==> src/rtl/control_sequencer.sv <==
// Hardwired Moore control unit for the bus-based CPU datapath.
// Steps fetch T0-T2 and decodes IR[31:27] into execute steps T3-T7.
module control_sequencer #(
  parameter int OPW = 5,
  parameter logic [OPW-1:0] ALU_ADD = 5'b00011,
  parameter logic [OPW-1:0] ALU_SUB = 5'b00100,
  parameter logic [OPW-1:0] ALU_AND = 5'b00101,
  parameter logic [OPW-1:0] ALU_OR  = 5'b00110
) (
  input  logic           Clock,
  input  logic           Reset_n,
  input  logic [31:0]    IR,
  input  logic           CON,
  input  logic           Stop,
  output logic           Run,
  output logic           PCin,
  output logic           IRin,
  output logic           MARin,
  output logic           MDRin,
  output logic           Yin,
  output logic           Zin,
  output logic           HIin,
  output logic           LOin,
  output logic           CONin,
  output logic           OUTPORTin,
  output logic           Rin,
  output logic           PCout,
  output logic           MDRout,
  output logic           ZLOout,
  output logic           ZHIout,
  output logic           HIout,
  output logic           LOout,
  output logic           INPORTout,
  output logic           Cout,
  output logic           Rout,
  output logic           BAout,
  output logic           Gra,
  output logic           Grb,
  output logic           Grc,
  output logic           IncPC,
  output logic           Read,
  output logic           Write,
  output logic [OPW-1:0] ALUop
);

  localparam logic [4:0] OP_LD   = 5'b00000;
  localparam logic [4:0] OP_LDI  = 5'b00001;
  localparam logic [4:0] OP_ST   = 5'b00010;
  localparam logic [4:0] OP_ADDI = 5'b01100;
  localparam logic [4:0] OP_ANDI = 5'b01101;
  localparam logic [4:0] OP_ORI  = 5'b01110;
  localparam logic [4:0] OP_BR   = 5'b10010;
  localparam logic [4:0] OP_JR   = 5'b10011;
  localparam logic [4:0] OP_IN   = 5'b10101;
  localparam logic [4:0] OP_OUT  = 5'b10110;
  localparam logic [4:0] OP_MFHI = 5'b10111;
  localparam logic [4:0] OP_MFLO = 5'b11000;
  localparam logic [4:0] OP_HALT = 5'b11010;

  typedef enum logic [3:0] {
    S_RST, S_T0, S_T1, S_T2, S_T3,
    S_T4, S_T5, S_T6, S_T7, S_HALT
  } state_t;

  state_t state, state_nx, state_end;

  logic [4:0] op;
  logic is_r, is_i, is_ldi, is_ld, is_st;
  logic is_br, is_jr, is_in, is_out;
  logic is_mfhi, is_mflo, is_halt;
  logic [OPW-1:0] imm_op;
  logic unused_ir;

  assign op        = IR[31:27];
  assign unused_ir = ^IR[26:0];

  assign is_r    = (op == ALU_ADD) || (op == ALU_SUB)
                || (op == ALU_AND) || (op == ALU_OR);
  assign is_i    = (op == OP_ADDI) || (op == OP_ANDI)
                || (op == OP_ORI);
  assign is_ldi  = (op == OP_LDI);
  assign is_ld   = (op == OP_LD);
  assign is_st   = (op == OP_ST);
  assign is_br   = (op == OP_BR);
  assign is_jr   = (op == OP_JR);
  assign is_in   = (op == OP_IN);
  assign is_out  = (op == OP_OUT);
  assign is_mfhi = (op == OP_MFHI);
  assign is_mflo = (op == OP_MFLO);
  assign is_halt = (op == OP_HALT);

  always_comb begin
    imm_op = ALU_ADD;
    if (op == OP_ANDI) imm_op = ALU_AND;
    if (op == OP_ORI)  imm_op = ALU_OR;
  end

  always_ff @(posedge Clock or negedge Reset_n) begin
    if (!Reset_n) state <= S_RST;
    else          state <= state_nx;
  end

  // Stop is only honoured on the final step of an instruction.
  assign state_end = Stop ? S_HALT : S_T0;

  always_comb begin
    state_nx = state;
    unique case (state)
      S_RST:  state_nx = S_T0;
      S_T0:   state_nx = S_T1;
      S_T1:   state_nx = S_T2;
      S_T2:   state_nx = S_T3;
      S_T3: begin
        if (is_halt)
          state_nx = S_HALT;
        else if (is_r | is_i | is_ldi | is_ld | is_st | is_br)
          state_nx = S_T4;
        else
          state_nx = state_end;
      end
      S_T4:   state_nx = S_T5;
      S_T5:   state_nx = (is_ld | is_st | is_br) ? S_T6 : state_end;
      S_T6:   state_nx = is_br ? state_end : S_T7;
      S_T7:   state_nx = state_end;
      S_HALT: state_nx = S_HALT;
      default: state_nx = S_RST;
    endcase
  end

  always_comb begin
    Run = 1'b0; PCin = 1'b0; IRin = 1'b0; MARin = 1'b0;
    MDRin = 1'b0; Yin = 1'b0; Zin = 1'b0; HIin = 1'b0;
    LOin = 1'b0; CONin = 1'b0; OUTPORTin = 1'b0; Rin = 1'b0;
    PCout = 1'b0; MDRout = 1'b0; ZLOout = 1'b0; ZHIout = 1'b0;
    HIout = 1'b0; LOout = 1'b0; INPORTout = 1'b0; Cout = 1'b0;
    Rout = 1'b0; BAout = 1'b0; Gra = 1'b0; Grb = 1'b0;
    Grc = 1'b0; IncPC = 1'b0; Read = 1'b0; Write = 1'b0;
    ALUop = '0;
    unique case (state)
      S_T0: begin
        Run = 1'b1; PCout = 1'b1; MARin = 1'b1;
        IncPC = 1'b1; Zin = 1'b1;
      end
      S_T1: begin
        Run = 1'b1; ZLOout = 1'b1; PCin = 1'b1;
        Read = 1'b1; MDRin = 1'b1;
      end
      S_T2: begin
        Run = 1'b1; MDRout = 1'b1; IRin = 1'b1;
      end
      S_T3: begin
        Run = 1'b1;
        unique case (1'b1)
          is_r, is_i: begin
            Grb = 1'b1; Rout = 1'b1; Yin = 1'b1;
          end
          is_ldi, is_ld, is_st: begin
            Grb = 1'b1; BAout = 1'b1; Yin = 1'b1;
          end
          is_br: begin
            Gra = 1'b1; Rout = 1'b1; CONin = 1'b1;
          end
          is_jr: begin
            Gra = 1'b1; Rout = 1'b1; PCin = 1'b1;
          end
          is_in: begin
            INPORTout = 1'b1; Gra = 1'b1; Rin = 1'b1;
          end
          is_out: begin
            Gra = 1'b1; Rout = 1'b1; OUTPORTin = 1'b1;
          end
          is_mfhi: begin
            HIout = 1'b1; Gra = 1'b1; Rin = 1'b1;
          end
          is_mflo: begin
            LOout = 1'b1; Gra = 1'b1; Rin = 1'b1;
          end
          default: ;
        endcase
      end
      S_T4: begin
        Run = 1'b1;
        unique case (1'b1)
          is_r: begin
            Grc = 1'b1; Rout = 1'b1; Zin = 1'b1; ALUop = op;
          end
          is_i: begin
            Cout = 1'b1; Zin = 1'b1; ALUop = imm_op;
          end
          is_ldi, is_ld, is_st: begin
            Cout = 1'b1; Zin = 1'b1; ALUop = ALU_ADD;
          end
          is_br: begin
            PCout = 1'b1; Yin = 1'b1;
          end
          default: ;
        endcase
      end
      S_T5: begin
        Run = 1'b1;
        unique case (1'b1)
          is_r, is_i, is_ldi: begin
            ZLOout = 1'b1; Gra = 1'b1; Rin = 1'b1;
          end
          is_ld, is_st: begin
            ZLOout = 1'b1; MARin = 1'b1;
          end
          is_br: begin
            Cout = 1'b1; Zin = 1'b1; ALUop = ALU_ADD;
          end
          default: ;
        endcase
      end
      S_T6: begin
        Run = 1'b1;
        unique case (1'b1)
          is_ld: begin
            Read = 1'b1; MDRin = 1'b1;
          end
          is_st: begin
            Gra = 1'b1; Rout = 1'b1; MDRin = 1'b1;
          end
          is_br: begin
            ZLOout = CON; PCin = CON;
          end
          default: ;
        endcase
      end
      S_T7: begin
        Run = 1'b1;
        unique case (1'b1)
          is_ld: begin
            MDRout = 1'b1; Gra = 1'b1; Rin = 1'b1;
          end
          is_st: Write = 1'b1;
          default: ;
        endcase
      end
      default: ;
    endcase
  end

endmodule

==> config.mk <==
export PLATFORM = asap7
export DESIGN_NAME = control_sequencer
export DESIGN_NICKNAME = d
export VERILOG_FILES = /design/src/rtl/control_sequencer.sv
export SDC_FILE = /design/constraint.sdc
export NUM_CORES = 1
export LEC_CHECK = 0
export ABC_AREA = 0
export BUFFER_PORTS_ARGS = -buffer_cell BUFx2_ASAP7_75t_R
export CORE_ASPECT_RATIO = 1.75
export CORE_UTILIZATION = 30
export CORNER = WC
export CTS_CLUSTER_SIZE = 16
export DETAILED_ROUTE_END_ITERATION = 6
export GPL_TIMING_DRIVEN = 0
export SKIP_LAST_GASP = 1
export SLEW_MARGIN = 10
export SYNTH_ARGS = -nofsm -noshare
export SYNTH_HDL_FRONTEND = slang
export SYNTH_SLANG_ARGS = --single-unit
==> constraint.sdc <==
# times in ps, capacitances in fF
create_clock -name Clock -period 930 [get_ports Clock]
set_input_delay 232.5 -clock Clock [delete_from_list [all_inputs] [get_ports Clock]]
set_output_delay 232.5 -clock Clock [all_outputs]
set_load 1 [all_outputs]
==> run summary <==
Sequential area share after synthesis -> 10.2%
Flop pwr share -> 12.3%
Synth Cell Area -> 14.9 µm²
Final wirelength -> 387 µm
Slew @ Worst Pin -> 83.9 ps
Sw Share -> 40.5%
FF+latch count, synth -> 4
Syn-to-layout area delta -> 33.9%
Crit-path max FO -> 10
Max reg flops -> 4
Fin crit share -> 81.7%
TNS Setup -> 0 ps
CTS tree -> done
Final net count -> 220
Die width -> 7.33 µm
Worst Min Path Start -> state[0]
Worst path required time -> 698 ps
Hold path depth -> 3
Post-synth cell types -> 37
All-Layer GR Usage -> 5.81%
Via Count -> 1399
CTS Root Cell -> BUFx2
Switch Pwr -> 25.8 µW
Outcome -> finished clean
Final ANT Viol Nets -> 0
M4 usage -> 1.93%
Combinational share of power -> 81.3%
Largest net degree at the start of global routing -> 11
Final Hold Fails -> 0
Most Used Layer, Global Route -> M3
Main combinational cell family by area after synthesis -> simple AND/OR/NAND/NOR gates
Clock power frac -> 6.4%
Crit Reg-Reg Endpoint -> state[3]
Final Max Tran Viols -> 0
HPWL Detailed -> 334 µm
Hold-fix buffers, CTS -> 0
Max_cap viols -> 0
Syn_area_per_cell -> 0.109 µm²
Simple-gate portion of the synthesized area -> 41.1%
First-pass DRT Iterations -> 4
CTS clk-pin slew, worst paths -> 14 ps
Grt M2 use -> 10.5%
Post-cts sizing count -> 0
M3 usage -> 13.6%
Initial DRC count -> 39
Reg2reg setup slack -> 575 ps
ANT cells -> 0
Arr. time, crit path -> 527 ps
Inserted Clock Buffers -> 3
Ratio of cells with drive above 1 in the final layout -> 57.7%
Gp weighted congestion -> 0.498
Synth async-reset ratio -> 100%
Largest regs -> state: 4 flops
Hold path endpoint -> state[3]
Final setup violation count -> 0
Commonest non-fill, non-tap cell in the layout -> BUFx2
Crit start category -> primary input
Routed len/inst -> 1.55 µm
Max Buffers Root-to-Sink -> 2
Global-route wire length before repair -> 616 µm
Gate count of the mapped netlist -> 137
Unrepaired setup endpoints after global routing -> no
Compound-cell area share of the yosys netlist -> 24.7%
Min Tclk post-route -> 760 ps
VDD IR max -> 0.00132 V
Adder-cell share of the synthesized area -> 0%
Die ar. -> 83.1 µm²
LEAKAGE -> 0.283 µW
Clock Skew -> 1.81 ps
H-tree depth -> 1
Number of buffers inserted by port buffering -> 35
FP Rows -> 34
Syn. warnings -> 1
Number of clock sinks -> 4
Reg2reg path depth -> 5
Largest Register -> state
Vias in the first global route -> 1406
Reg2reg start -> state[3]
Gr ovfl total -> 0
Vias per cell -> 5.60
Max Clk Rate -> 1320 MHz
Headroom to the max-slew limit -> 73.8%
Min-delay worst type -> flop to flop
Most frequent cells in the layout -> BUFx2, INVx1, AND3x1
CP endpoint kind -> output pin
Top_reg_cell synth -> DFFASRHQNx1
Top-Level Pins -> 69
Placement-stage worst setup slack -> 169 ps
Postcts setup bufs -> 0
Critical path class -> primary input to output pin
Drt drc -> 0
Clock latency on the worst-skew pair -> 50 ps
Die height -> 11.3 µm
PwrDens -> 3190 mW/mm²
Core area -> 48.6 µm²
Fraction of synthesized cell area in xor and xnor cells -> 3.22%
Int Pwr -> 37.7 µW
Post-route setup slack -> 170 ps
Starting Density -> 30.7%
-- synth_stat cells, types with 2 or more instances --
cell type | instances | area share [%]
INVx1 | 12 | 3.5
AND3x1 | 11 | 6.4
AO21x1 | 10 | 5.9
BUFx2 | 9 | 4.4
AND2x2 | 8 | 4.7
BUFx6f | 7 | 6.8
AND4x1 | 6 | 4.1
AO32x1 | 6 | 4.7
OA211x2 | 6 | 4.7
AND4x2 | 5 | 3.9
NOR2x1 | 5 | 2.9
OA21x2 | 5 | 3.4
OR4x2 | 5 | 3.9
BUFx3 | 4 | 2.3
DFFASRHQNx1 | 4 | 10
NAND2x1 | 4 | 2.3
OR2x2 | 4 | 2.3
AND5x1 | 3 | 2.3
AO211x2 | 2 | 3.1
OR3x1 | 2 | 1.2
OR4x1 | 2 | 1.4
XNOR2x2 | 2 | 2.1
-- power groups by stage --
stage | Clock (µW) | Sequential, µW | Combinational, µW
final | 4.06 | 7.87 | 51.9
after global routing | 4.29 | 8.05 | 54.4
after CTS | 4.14 | 7.88 | 52.1
after detailed placement | 0 | 7.89 | 52.0
after global placement | 0 | 7.92 | 52.0
after floorplan | 0 | 7.71 | 40.0
-- per-stage QoR --
stage               instance area [µm²]  std cells  total power (µW)  util (%)  hold slack (ps)
finish                             20.0        250              63.8      41.1              159
global route                       20.0        250              66.7      41.1              167
CTS                                20.0        250              64.1      41.1              159
detailed placement                 19.8        247              59.9      40.7              161
global placement                   19.8        247              60.0      40.7              161
floorplan                          15.2        144              47.7         -              147
-- layout make-up --
class / count / area (µm²)
fill: 285 / 28.6
multi-input combinational: 96 / 10.3
timing repair buffer: 35 / 2.55
buffer: 22 / 2.41
tap: 68 / 1.98
sequential: 4 / 1.52
inverter: 13 / 0.612
tie: 9 / 0.394
clock buffer: 3 / 0.219
-- critical path: stages --
cell     delay [ps]
BUFx2            29
BUFx6f           36
INVx1            27
AND3x1           36
OA211x2          61
OR4x2            70
BUFx2            33
-- how the worst max path moves through the flow --
stage,start,to,slack (ps),depth (start not counted)
after floorplan,IR[29],ALUop[1],241,6
after detailed placement,IR[28],Rout,169,7
after CTS,IR[27],Gra,169,7
after global routing,IR[27],Gra,157,7
after global placement,IR[27],Gra,168,7
final,IR[30],Gra,170,7
-- logic make-up (layout without fill, tap and decap cells) --
logic type	count (synthesis)	count (layout)
AOI/OAI and AO/OA	32	32
xor gates and xnor gates	3	3
buffers and inverters	35	73
DFF	4	4
other	2	9
and+or+nand+nor	61	61
-- metal layers --
layer	up-vias	share of wire, %	wire length [µm]
M1	571	-	-
M2	723	31	120
M3	76	55	214
M4	29	8.0	31
M5	0	5.2	20
M6	0	0	0
M7	-	0	0
No activity file was read; power rests on OpenSTA's default activity.
